<file path="config.mk">
export PLATFORM = ihp-sg13g2
export DESIGN_NAME = rx_serial_to_parallel
export DESIGN_NICKNAME = d
export VERILOG_FILES = /design/src/rtl/rx_serial_to_parallel_pkg.sv /design/src/rtl/rx_serial_to_parallel.sv
export SDC_FILE = /design/constraint.sdc
export NUM_CORES = 1
export LEC_CHECK = 0
export ABC_AREA = 1
export BUFFER_PORTS_ARGS = -buffer_cell sg13g2_buf_4
export CAP_MARGIN = 40
export CORE_UTILIZATION = 45
export CTS_CLUSTER_DIAMETER = 100
export DETAILED_ROUTE_END_ITERATION = 12
export PLACE_DENSITY_LB_ADDON = 0.05
export SLEW_MARGIN = 20
export SYNTH_ARGS = -nofsm -noshare
export SYNTH_HDL_FRONTEND = slang
export SYNTH_SLANG_ARGS = --single-unit
</file>
<file path="constraint.sdc">
create_clock -name clk_32f -period 2 [get_ports clk_32f]
set_input_delay 0.1 -clock clk_32f [delete_from_list [all_inputs] [get_ports clk_32f]]
set_output_delay 0.1 -clock clk_32f [all_outputs]
set_load 0.05 [all_outputs]
</file>
<file path="src/rtl/rx_serial_to_parallel_pkg.sv">
`default_nettype none
// ============================================================================
// Module      : rx_serial_to_parallel_pkg
// Description : Shared PHY definitions. Holds the comma/idle symbol, the
//               receive lane state encoding and the default lock threshold.
// Revision    : 1.0 - initial release
// ============================================================================
package rx_serial_to_parallel_pkg;

    // K28.5 comma/idle symbol, also used by the TX byte-insertion logic
    localparam logic [7:0] PHY_COM_SYMBOL = 8'hBC;

    // Consecutive aligned COM bytes needed before the lane is declared active
    localparam int PHY_LOCK_COUNT = 4;

    // Receive lane alignment state; code 2'b11 is unused
    typedef enum logic [1:0] {
        RX_UNLOCKED = 2'b00,
        RX_ALIGNING = 2'b01,
        RX_LOCKED   = 2'b10
    } rx_state_t;

endpackage : rx_serial_to_parallel_pkg
`default_nettype wire

</file>
<file path="src/rtl/rx_serial_to_parallel.sv">
`default_nettype none
// ============================================================================
// Module      : rx_serial_to_parallel
// Description : Per-lane receive stage. Shifts the MSB-first serial stream
//               into bytes, hunts bit-by-bit for the COM symbol, declares
//               lock after LOCK_COUNT aligned COMs and then delivers every
//               non-COM byte with valid_out and a byte_strobe pulse.
// Revision    : 1.0 - initial release
// ============================================================================
module rx_serial_to_parallel
    import rx_serial_to_parallel_pkg::*;
#(
    parameter logic [7:0] COM_SYMBOL = PHY_COM_SYMBOL,
    parameter int         LOCK_COUNT = PHY_LOCK_COUNT
) (
    input  logic       clk_32f,
    input  logic       reset,
    input  logic       data_in,
    output logic [7:0] data_out,
    output logic       valid_out,
    output logic       active,
    output logic       byte_strobe
);

    localparam logic [3:0] c_LOCK_COUNT = 4'(LOCK_COUNT);

    rx_state_t  r_state;
    logic [7:0] r_sr;
    logic [2:0] r_bit_cnt;
    logic [3:0] r_com_cnt;

    logic [7:0] w_sr_next;
    logic       w_is_com;
    logic       w_boundary;
    logic [3:0] w_com_cnt_inc;

    // Next shift-register value is the byte ending with the bit sampled now
    always_comb begin
        w_sr_next     = {r_sr[6:0], data_in};
        w_is_com      = (w_sr_next == COM_SYMBOL);
        w_boundary    = (r_bit_cnt == 3'd7);
        w_com_cnt_inc = r_com_cnt + 4'd1;
    end

    // Shift register, bit counter, alignment FSM and registered outputs
    always_ff @(posedge clk_32f or negedge reset) begin
        if (!reset) begin
            r_state     <= RX_UNLOCKED;
            r_sr        <= 8'h00;
            r_bit_cnt   <= 3'd0;
            r_com_cnt   <= 4'd0;
            data_out    <= 8'h00;
            valid_out   <= 1'b0;
            active      <= 1'b0;
            byte_strobe <= 1'b0;
        end else begin
            r_sr        <= w_sr_next;
            byte_strobe <= 1'b0;
            case (r_state)
                RX_UNLOCKED: begin
                    // Bit-level hunt: any window matching COM fixes alignment
                    if (w_is_com) begin
                        r_bit_cnt <= 3'd0;
                        r_com_cnt <= 4'd1;
                        if (LOCK_COUNT == 1) begin
                            r_state <= RX_LOCKED;
                            active  <= 1'b1;
                        end else begin
                            r_state <= RX_ALIGNING;
                        end
                    end
                end
                RX_ALIGNING: begin
                    r_bit_cnt <= r_bit_cnt + 3'd1;
                    if (w_boundary) begin
                        if (w_is_com) begin
                            r_com_cnt <= w_com_cnt_inc;
                            if (w_com_cnt_inc == c_LOCK_COUNT) begin
                                r_state <= RX_LOCKED;
                                active  <= 1'b1;
                            end
                        end else begin
                            // Broken COM run: fall back to the bit-level hunt
                            r_state   <= RX_UNLOCKED;
                            r_com_cnt <= 4'd0;
                        end
                    end
                end
                RX_LOCKED: begin
                    // Only boundary bytes are evaluated; straddling COMs are ignored
                    r_bit_cnt <= r_bit_cnt + 3'd1;
                    if (w_boundary) begin
                        byte_strobe <= 1'b1;
                        if (w_is_com) begin
                            valid_out <= 1'b0;
                        end else begin
                            data_out  <= w_sr_next;
                            valid_out <= 1'b1;
                        end
                    end
                end
                default: begin
                    r_state   <= RX_UNLOCKED;
                    r_bit_cnt <= 3'd0;
                    r_com_cnt <= 4'd0;
                end
            endcase
        end
    end

endmodule : rx_serial_to_parallel
`default_nettype wire

</file>
# ---- Word-level counts from Yosys, hierarchy flattened
# Index checks and enable logic that the tools add are counted.
# Widths: inputs -> output; s select.
dict set report totals {
  reg_bits 27
  inputBits 3
  out_inout_bits 11
  elab_cells 41
}
dict set report classes {
  addsub 2
  eq_ne 8
  muxes 14
  bitwise 2
  reduce_logical 7
}
# cell count
set op_table {}
lappend op_table {{$mux 4} 3}
lappend op_table {{$pmux 4 s3} 1}
lappend op_table {{$eq 8x8->1 const B} 1}
lappend op_table {{$mux 2} 4}
lappend op_table {{$reduce_and 4->1} 2}
lappend op_table {{$pmux 2 s3} 1}
lappend op_table {{$pmux 3 s2} 1}
lappend op_table {{$reduce_and 3->1} 2}
lappend op_table {{$add 4x1->4 const B} 1}
lappend op_table {{$eq 4x3->1 const B} 1}
lappend op_table {{$ne 2x2->1 const B} 2}
lappend op_table {{$add 3x1->3 const B} 1}
lappend op_table {{$eq 3x3->1 const B} 1}
lappend op_table {{$mux 1} 3}
lappend op_table {{$mux 3} 1}
lappend op_table {{$ne 3x3->1 const B} 1}
lappend op_table {{$eq 2x1->1 const B} 1}
lappend op_table {{$eq 2x2->1 const B} 1}
lappend op_table {{$logic_not 2->1} 1}
lappend op_table {{$not 1->1} 2}
lappend op_table {{$reduce_and 2->1} 1}
lappend op_table {{$reduce_or 2->1} 1}

# ---- Longest topological paths before layout
# Gate-level depths: netlist (run 1).
dict set report logic_depth {
  depth_word 6
  mapped_depth 8
  ltp_nobuf 8
}

# ---- Worst setup path before layout (run 1)
# OpenSTA, ideal clock, no wires.
dict set report synth_path {
  path_kind {register to register}
  from {register r_bit_cnt[0]}
  to {register data_out[4]}
  setup_time_ns 0.121
  t_arrival_ns 0.766
  required_time_ns 1.879
  path_slack_ns 1.113
  stages_incl_launch_ff 6
  n_path_buf 1
  period_less_slack_ns 0.887
  path_cell_list {dfrbpq_1 > nand3_1 > nor2_2 > nand2_2 > buf_8 > mux2_1}
}
dict set report synth_between {
  elab_chain_cells 2
}
# element line
set synth_lines {}
lappend synth_lines {{start: declaration} rx_serial_to_parallel.sv:29} ;# logic [2:0] r_bit_cnt;
lappend synth_lines {{start signal: assignment} rx_serial_to_parallel.sv:74} ;# r_bit_cnt <= r_bit_cnt + 3'd1;
lappend synth_lines {{start signal: assignment} rx_serial_to_parallel.sv:91} ;# r_bit_cnt <= r_bit_cnt + 3'd1;
lappend synth_lines {{$eq 3x3->1} rx_serial_to_parallel.sv:41} ;# w_boundary = (r_bit_cnt == 3'd7);
lappend synth_lines {{$reduce_and 3->1 (no line)} --}
lappend synth_lines {{end signal: assignment} rx_serial_to_parallel.sv:97} ;# data_out <= w_sr_next;
lappend synth_lines {{end: declaration} rx_serial_to_parallel.sv:19} ;# output logic [7:0] data_out,
# Every way passes these cells.
# A chain may end at the register's enable or synchronous reset.

# ---- Worst setup path in the final report (run 1)
dict set report layout_path {
  from {input data_in}
  to {register data_out[1]}
}
dict set report layout_between {
  elab_chain_cells 3
}
# element line
set layout_lines {}
lappend layout_lines {{start: declaration} rx_serial_to_parallel.sv:18} ;# input logic data_in,
lappend layout_lines {{$eq 8x8->1} rx_serial_to_parallel.sv:40} ;# w_is_com = (w_sr_next == COM_SYMBOL);
lappend layout_lines {{$not 1->1 (no line)} --}
lappend layout_lines {{$reduce_and 3->1 (no line)} --}
# Every way passes these cells.

==> summary.txt, run 1 <==
Crit path arrival time = 1270 ps
Final period util = 59.6%
drt first pass iters = 4
Syn Inst Count = 116
fin crit period = 1190 ps
R2R Setup Slk = 890 ps
die area = 10,700 um^2
Post-Syn Area = 2100 um^2
Horiz. Die Dim = 103 um
RSZ-0062 raised after global routing = false
worst-path maximum fanout = 8
H-tree depth = 2
global router's overall resource usage = 4.20%
clock input transition at the sequential cells of the worst setup and hold paths = 70 ps
Top Layer Used = Metal4
clock buffer depth = 2
count leader, synth = dfrbpq_1
pin count of the biggest net entering global routing = 9
tap cells = 0
slew margin rel. = 90.5%
syn_nets = 119
CP Capture Type = register
DR WL/cell = 19.9 um
CTS root buffer = buf_2
Congestion Overflow GR = 0
Yosys cell types = 19
post-CTS setup buffer count = 0
n_diodes = 0
Clock Sinks = 27
reg2reg end = data_out[1]
WL Metal4 = 6 um
top cells by area, synth = dfrbpq_1 63%, nand2_1 9.0%, inv_1 3.6%
Detailed Route Iter0 Violations = 20
Pint = 788 uW
setup violators final = 0
VDD IR max = 3.67 mV
Row Count = 17
first-pass GRT wire length = 4900 um
crit path launch type = input pin
# IOs = 14
YS warnings = 1
initial antenna violation count = 0
Worst-Margin Slew = 239 ps
share of layout cells above drive strength 1 = 17.9%
buffers added on ports = 13
Starting Density = 48.3%
Main synth FF type = dfrbpq_1
worst setup path end = data_out[1]
outcome = completed
DRC = 0
R2R cell count = 5
PwrDens = 391 nW/um^2
Die Y-Extent = 103 um
Switching Share = 15.0%
Final Util = 54.5%
Crit Path Category = input pin to register
CP max stage delay = 360 ps
Flop pwr share = 78.2%
DR WL Metal3 = 1350 um
CP dominant cell by count = nand2_1
RR Startpoint = r_bit_cnt[0]
Net Sw Power = 139 uW
power share of the combinational group = 4.8%
clock tree from TritonCTS = done
Metal2 Wirelength = 1430 um
Worst Hold Class = input pin to async pin
Max Cap Viol = 0
CTS Buf Count = 5
NumNets Final = 144
Setup TNS = 0 ps
Leakage Power = 0.136 uW
final hold vios = 0
average size of a mapped cell = 18.1 um^2
Total Wirelength = 2780 um
CP max stage cell = dlygate4sd3_1
Slew Limit Fails = 0
Placer Congestion = 0.483
#FFs+latches synth = 27
Worst Path Required = 2070 ps
Clock Latency Late Sink = 200 ps
vias in the first global route = 888
Syn-to-layout area delta = 12.8%
Vias/cell = 5.72
area share of the largest cell type after synthesis = 63.0%
Highest Clock Rate = 0.839 GHz
largest area contributor in the netlist = dfrbpq_1
vias = 801
CP startpoint = data_in
core area = 4350 um^2
Clock power frac = 17.0%
sequential fraction of the synthesis area = 63.0%
antenna viol nets, final = 0
max-fanout violation count = 0
Fill cells = 239
cell chain of the critical path = dlygate4sd3_1, buf_4, inv_1, nand2_1, nor2_1, nand2_1, nand2_2, buf_1, nand2_1, o21ai_1
Setup Skew = 4.16 ps
post-detail-place hpwl = 2160 um
top cells by count, synth = 27 x dfrbpq_1, 26 x nand2_1, 14 x inv_1
## through the flow
stage          hold WS (ps)  cells  setup WS (ps)  power [uW]  instance area, um^2
2_1_floorplan           132    116           1110         759                 2100
4_1_cts                66.4    140            807         934                 2370
6_report               73.7    140            808         927                 2370
3_5_place_dp            204    133            921         782                 2300
5_1_grt                52.3    140            661         951                 2370
3_3_place_gp            202    133            872         782                 2300
## logic make-up after synthesis
logic type                Yosys count  share of synthesized area (%)
DFF                                27                           63.0
and+or+nand+nor                    52                           19.7
muxes                               4                           3.71
xor gates and xnor gates            4                           2.76
AOI/OAI and AO/OA                  13                           5.79
buffers and inverters              16                           5.09
## layout make-up
type	instances	area (um^2)	area share (%)
Sequential cell	27	1320	55.8
Multi-Input combinational cell	73	671	28.3
Timing Repair Buffer	19	241	10.2
Inverter	15	83.5	3.52
Clock buffer	5	45.4	1.91
Clock inverter	1	5.44	0.230
## worst min-delay path by stage
stage / to / cells after the start / slack (ps)
2_1_floorplan: r_sr[0] / 0 / 130
3_3_place_gp: r_sr[0] / 1 / 200
3_5_place_dp: r_sr[0] / 1 / 200
4_1_cts: r_com_cnt[2] / 1 / 70
5_1_grt: r_com_cnt[2] / 1 / 50
6_report: r_com_cnt[2] / 1 / 70
## critical path, delay by kind of cell
family                 cells  cell delay [ps]
AOI/OAI and AO/OA          1               50
buffers and inverters      4              670
and+or+nand+nor            5              450
## sequential cells by signal, summed over array words and instances (netlist names)
name / cells
data_out: 8
r_sr: 7
r_com_cnt: 4
r_bit_cnt: 3
r_state: 2
active: 1
byte_strobe: 1
valid_out: 1
## cell usage in the layout (no fill, tap or decap)
master | Yosys | routed
nand2_2 | 1 | 1
buf_2 | 0 | 5
inv_2 | 1 | 1
mux2_1 | 1 | 1
xor2_1 | 2 | 2
nor2b_1 | 1 | 1
nand4_1 | 1 | 1
nand2b_1 | 3 | 3
mux2_2 | 3 | 3
nand2_1 | 26 | 26
buf_4 | 0 | 13
nand3_1 | 8 | 8
a21o_1 | 1 | 1
nor2_1 | 10 | 10
dfrbpq_1 | 27 | 27
inv_1 | 14 | 15
a21oi_1 | 6 | 6
buf_1 | 0 | 5
xnor2_1 | 2 | 2
nor2_2 | 2 | 2
dlygate4sd3_1 | 0 | 1
o21ai_1 | 6 | 6
## power groups by stage
stage          combinational (uW)  clock, uW  sequential [uW]
5_1_grt                      48.7        179              724
6_report                     44.5        157              725
4_1_cts                      45.3        164              724
3_3_place_gp                 43.7          0              738
2_1_floorplan                7.69          0              751
3_5_place_dp                 43.8          0              738
## routing by layer
metal,vias to the layer above,track usage [%]
Metal4,0,0
Metal1,433,-
Metal3,2,7.13
Metal5,-,0
Metal2,366,10.0
## timing repair
item,CTS,global route
resized for setup,0,0
setup endpoints to repair,0,0
endpoints found under the hold margin,1,0
hold buffers,1,0
No activity file was read; power rests on OpenSTA's default activity.
==> run 2: changes to the inputs <==
==> constraint.sdc (replaced) <==
create_clock -name clk_32f -period 1.08 [get_ports clk_32f]
set_input_delay 0.054 -clock clk_32f [delete_from_list [all_inputs] [get_ports clk_32f]]
set_output_delay 0.054 -clock clk_32f [all_outputs]
set_load 0.05 [all_outputs]
==> summary.txt, run 2 (same netlist as run 1, synthesis figures left out) <==
outcome = completed
pin count of the biggest net entering global routing = 9 (unchanged)
Horiz. Die Dim = 103 um (unchanged)
FF+latch area = 1320 um^2 (unchanged)
clock input transition at the sequential cells of the worst setup and hold paths = 70 ps (about the same)
final hold vios = 0 (unchanged)
Die Y-Extent = 103 um (unchanged)
Final Util = 57.2% (+2.7 points)
Leakage Power = 0.127 uW (-6.9%)
most common cell after layout, fill and taps aside = dfrbpq_1
Detailed Route Iter0 Violations = 36 (+80%)
area taken by multi-input logic gates = 682 um^2 (+1.6%)
Cell Area, Placed = 2340 um^2 (+1.7%)
Max Cap Viol = 0 (unchanged)
drt first pass iters = 4 (unchanged)
clock tree from TritonCTS = done
cell area after layout = 2490 um^2 (+4.9%)
post-detail-place hpwl = 2270 um (+5.1%)
Final period util = 89.6%
worst-path maximum fanout = 6 (-2)
# IOs = 14 (unchanged)
Worst-Margin Slew = 217 ps (-22.0 ps)
vias in the first global route = 853 (-3.9%)
VDD IR max = 5.26 mV (+43%)
Placer Congestion = 0.483 (-0.12%)
CP startpoint = r_state[0]
NumNets Final = 156 (+8.3%)
core area = 4350 um^2 (unchanged)
dpl cells = 137 (+3.0%)
antenna viol nets, final = 0 (unchanged)
Slew Limit Fails = 0 (unchanged)
slew margin rel. = 91.3% (+0.88 points)
non-filler cells in the finished layout = 152 (+8.6%)
CTS Buf Count = 5 (unchanged)
initial antenna violation count = 0 (unchanged)
setup violators final = 0 (unchanged)
DRC = 0 (unchanged)
CP Capture Type = register
H-tree depth = 2 (unchanged)
Setup Skew = 5.40 ps (+1.24 ps)
Row Count = 17 (unchanged)
clock buffer depth = 2 (unchanged)
DR WL/cell = 20.2 um (+1.6%)
n_diodes = 0 (unchanged)
CTS root buffer = buf_2
share of layout cells above drive strength 1 = 21.1% (+3.2 points)
Largest register FFs = 8 (unchanged)
fin crit period = 968 ps
largest registers = data_out (8), r_sr (7), r_com_cnt (4)
Starting Density = 48.3% (unchanged)
RR Startpoint = r_state[0]
Clock Sinks = 27 (unchanged)
Worst Path Required = 1170 ps (-900 ps)
die area = 10,700 um^2 (unchanged)
Crit path arrival time = 1060 ps (-210 ps)
Highest Clock Rate = 1.03 GHz
tap cells = 0 (unchanged)
Syn-to-layout area delta = 18.3%
vias = 836 (+4.4%)
Vias/cell = 5.50 (-3.9%)
most frequent cells in the layout = 27 x dfrbpq_1, 25 x nand2_1, 15 x buf_4
largest register by flop count = data_out
buffers added on ports = 13 (unchanged)
Total Wirelength = 3070 um (+10%)
PwrDens = 691 nW/um^2 (+77%)
global router's overall resource usage = 4.44% (+0.24 points)
Fill cells = 247 (+3.3%)
Congestion Overflow GR = 0 (unchanged)
Clock Latency Late Sink = 200 ps (about the same)
Crit Path Category = register to register
crit path launch type = register
max-fanout violation count = 0 (unchanged)
first-pass GRT wire length = 5130 um (+4.7%)
RSZ-0062 raised after global routing = false
Setup TNS = 0 ps (unchanged)
Worst Hold Class = input pin to async pin
[run 2: layout make-up]
| cell class | instances | area share [%] |
|---|---|---|
| clock buffers | 5 | 1.82 |
| repair buffers | 31 | 13.9 |
| inverters | 15 | 3.43 |
| multi-input cells | 73 | 27.4 |
| flip-flops and latches | 27 | 53.2 |
| clock inverters | 1 | 0.219 |
[run 2: what timing repair did]
action | in CTS | in global routing
pin swaps | 1 | 3
endpoints found under the hold margin | 1 | 0
gates cloned | 0 | 0
resized for setup | 0 | 4
setup buffers | 2 | 6
setup endpoints to repair | 1 | 10
hold buffers | 1 | 0
[run 2: worst max-delay path, cell delays in order (launching register included)]
cell	delay, ps
dfrbpq_1	220
inv_2	60
nand2_1	120
nor2_2	120
nand2_2	100
buf_1	100
mux2_2	130
[run 2: path summary, 6_finish.rpt]
path                                     end  slack (ps)  cells after the start
worst max-delay path             data_out[2]         110                      6
min in group clk_32f             data_out[0]          50                      3
worst max register to register   data_out[2]         110                      6
worst min register to register       r_sr[2]         230                      0
worst min-delay path            r_com_cnt[2]          50                      1
max in group asynchronous            r_sr[2]         740                      2
[run 2: stage by stage]
step | hold WS (ps) | worst slack, ps | power (uW)
finish | 48.0 | 112 | 1720
global route | 22.9 | 11.1 | 1770
CTS | 37.4 | 26.7 | 1730
detailed placement | 157 | 27.4 | 1450
global placement | 154 | 100 | 1450
floorplan | 86.2 | 193 | 1410
[run 2: power breakdown]
part	internal, uW	switching [uW]	total [uW]
clock	96.0	192	288
sequential	1330	10.2	1340
combinational	32.4	53.3	85.7
[run 2: layer usage]
layer   share of wire (%)  wire length (um)  vias up  global-route usage [%]
Metal5                  0                 0        -                       0
Metal4               0.62                19        0                       0
Metal3                 46              1410        6                    7.20
Metal2                 53              1640      367                    11.1
Metal1                  -                 -      463                       -
==> run 3: changes to the inputs <==
--- a/config.mk
+++ b/config.mk
@@ -8,6 +8,7 @@
 export ABC_AREA = 1
 export BUFFER_PORTS_ARGS = -buffer_cell sg13g2_buf_4
 export CAP_MARGIN = 40
+export CORE_MARGIN = 20
 export CORE_UTILIZATION = 45
 export CTS_CLUSTER_DIAMETER = 100
 export DETAILED_ROUTE_END_ITERATION = 12
==> summary.txt, run 3 (same netlist as run 1, synthesis figures left out) <==
HP Start = data_in
vias in the first global route = 873 (+2.3%)
Worst-Margin Slew = 225 ps (+8.06 ps)
PwrDens = 709 nW/um^2 (+2.6%)
Flop pwr share = 77.8% (-0.4 points)
Clock Sinks = 27 (unchanged)
H-tree depth = 2 (unchanged)
buffers added on ports = 13 (unchanged)
most common cell after layout, fill and taps aside = dfrbpq_1
Metal2 Usage GRT = 10.0% (-1.0 points)
# IOs = 14 (unchanged)
slew margin rel. = 91.0% (-0.32 points)
DRC = 0 (unchanged)
Die Y-Extent = 108 um (+4.8%)
global router's overall resource usage = 4.05% (-0.39 points)
Crit path arrival time = 1080 ps (+20 ps)
vias = 820 (-1.9%)
Starting Density = 48.0% (-0.34 points)
drt first pass iters = 3 (-1)
Crit Path Category = register to register
VDD IR max = 5.94 mV (+13%)
DR WL Metal3 = 1430 um (+1.7%)
CP max stage cell = dfrbpq_1
CP dominant cell by count = nand2_1
tap cells = 0 (unchanged)
RR Startpoint = r_bit_cnt[0]
Net Sw Power = 267 uW (+4.3%)
largest register by flop count = data_out
FF+latch area = 1320 um^2 (unchanged)
Worst Hold Class = input pin to register
fin crit period = 972 ps (+4.74 ps)
Setup TNS = 0 ps (unchanged)
Worst Path Required = 1190 ps (+20 ps)
setup violators final = 0 (unchanged)
Pint = 1460 uW (-0.21%)
clock tree from TritonCTS = done
power share of the combinational group = 4.7% (-0.3 points)
NumNets Final = 150 (-3.8%)
RSZ-0062 raised after global routing = false
Highest Clock Rate = 1.03 GHz (-0.49%)
Clock power frac = 17.4% (+0.6 points)
WL Metal4 = 42 um (+120%)
post-detail-place hpwl = 2300 um (+1.0%)
R2R cell count = 8 (+2)
Vias/cell = 5.62 (+2.1%)
reg2reg end = r_com_cnt[1]
dpl ws = 34.5 ps (+7.09 ps)
hold depth = 3
Placer Congestion = 0.497 (+3.0%)
Metal3 GRT Util = 6.60% (-0.60 points)
most used routing layer = Metal2
Horiz. Die Dim = 108 um (+4.8%)
Metal4 Usage GRT = 0% (unchanged)
die area = 11,700 um^2 (+9.9%)
area taken by multi-input logic gates = 675 um^2 (-1.1%)
pin count of the biggest net entering global routing = 9 (unchanged)
final hold vios = 0 (unchanged)
Leakage Power = 0.134 uW (+5.2%)
n_diodes = 0 (unchanged)
DR WL/cell = 21.5 um (+6.3%)
Endpoint, Worst Hold = data_out[0]
R2R Setup Slk = 110 ps (about the same)
cell chain of the critical path = nand3_1, buf_1, nand2_1, nand2_1, nor2_2, inv_1, nand2_1, nand2_1
share of layout cells above drive strength 1 = 19.9% (-1.2 points)
Detailed Route Iter0 Violations = 33 (-8.3%)
Final period util = 90.0% (+0.44 points)
Max Cap Viol = 0 (unchanged)
antenna viol nets, final = 0 (unchanged)
Slew Limit Fails = 0 (unchanged)
largest registers = data_out (8), r_sr (7), r_com_cnt (4)
Largest register FFs = 8 (unchanged)
most frequent cells in the layout = 27 x dfrbpq_1, 25 x nand2_1, 15 x inv_1, 15 x buf_4, 10 x nor2_1
first-pass GRT wire length = 5250 um (+2.2%)
Fill cells = 244 (-1.2%)
Switching Share = 15.5% (+0.57 points)
max-fanout violation count = 0 (unchanged)
Row Count = 17 (unchanged)
clock buffer depth = 2 (unchanged)
Total Wirelength = 3140 um (+2.2%)
CP max stage delay = 240 ps (+20 ps)
Congestion Overflow GR = 0 (unchanged)
initial antenna violation count = 0 (unchanged)
core area = 4380 um^2 (+0.71%)
CTS Buf Count = 5 (unchanged)
Metal2 Wirelength = 1660 um (+1.2%)
clock input transition at the sequential cells of the worst setup and hold paths = 80 ps (about the same)
Clock Latency Late Sink = 210 ps (about the same)
Syn-to-layout area delta = 15.8%
CP Capture Type = register
final setup margin = 108 ps (-4.74 ps)
outcome = completed
Setup Skew = 6.44 ps (+1.04 ps)
CTS root buffer = buf_2
crit path launch type = register
worst-path maximum fanout = 7 (+1)
run 3: changes by cell type in the layout (fill, tap and decap cells not counted), sizes merged:
cell | before | now
buf | 35 | 29
run 3: per-layer routing:
layer | vias to the layer above | part of all wire [%]
Metal5 | - | 0
Metal4 | 0 | 1.3
Metal3 | 11 | 46
Metal2 | 357 | 53
Metal1 | 452 | -
run 3: how the worst max path moves through the flow:
stage / cells after the start / from / endpoint / slack [ps]
finish: 8 / r_bit_cnt[0] / r_com_cnt[1] / 110
global route: 7 / r_sr[2] / r_com_cnt[2] / 10
CTS: 5 / r_bit_cnt[0] / data_out[1] / 40
detailed placement: 5 / r_bit_cnt[0] / data_out[1] / 30
global placement: 5 / r_bit_cnt[0] / data_out[5] / 30
floorplan: 5 / r_bit_cnt[0] / data_out[4] / 190
run 3: through the flow:
step	hold slack [ps]	total power [uW]	instances	util [%]	instance area [um^2]
after floorplan	86.2	1410	116	-	2100
after global placement	153	1450	134	52.9	2320
after detailed placement	154	1450	134	52.9	2320
after CTS	32.4	1730	142	54.6	2390
after global routing	8.78	1780	146	55.6	2430
final	33.4	1720	146	55.6	2430
run 3: power by group through the flow:
stage                     clock (uW)  sequential [uW]  combinational [uW]
after floorplan                    0             1390                14.2
after global placement             0             1370                81.1
after detailed placement           0             1370                80.5
after CTS                        305             1340                83.2
after global routing             348             1340                88.4
final                            301             1340                81.3
run 3: layout make-up:
type	count	share of cell area [%]
sequential	27	54.4
multi-input combinational	73	27.7
timing repair buffer	25	12.4
inverter	15	3.43
clock buffer	5	1.86
clock inverter	1	0.224
run 3: worst max-delay path: cells and delay by family (launching register included):
family | cells | cell delay [ps]
and+or+nand+nor | 6 | 450
buffers and inverters | 2 | 180
DFF | 1 | 240
run 3: timing repair:
item                                   4_1_cts  5_1_grt
hold buffers                                 1        0
pin swaps                                    1        2
endpoints found under the hold margin        1        0
setup buffers                                1        4
setup endpoints to repair                    3       11
resized for setup                            0        1
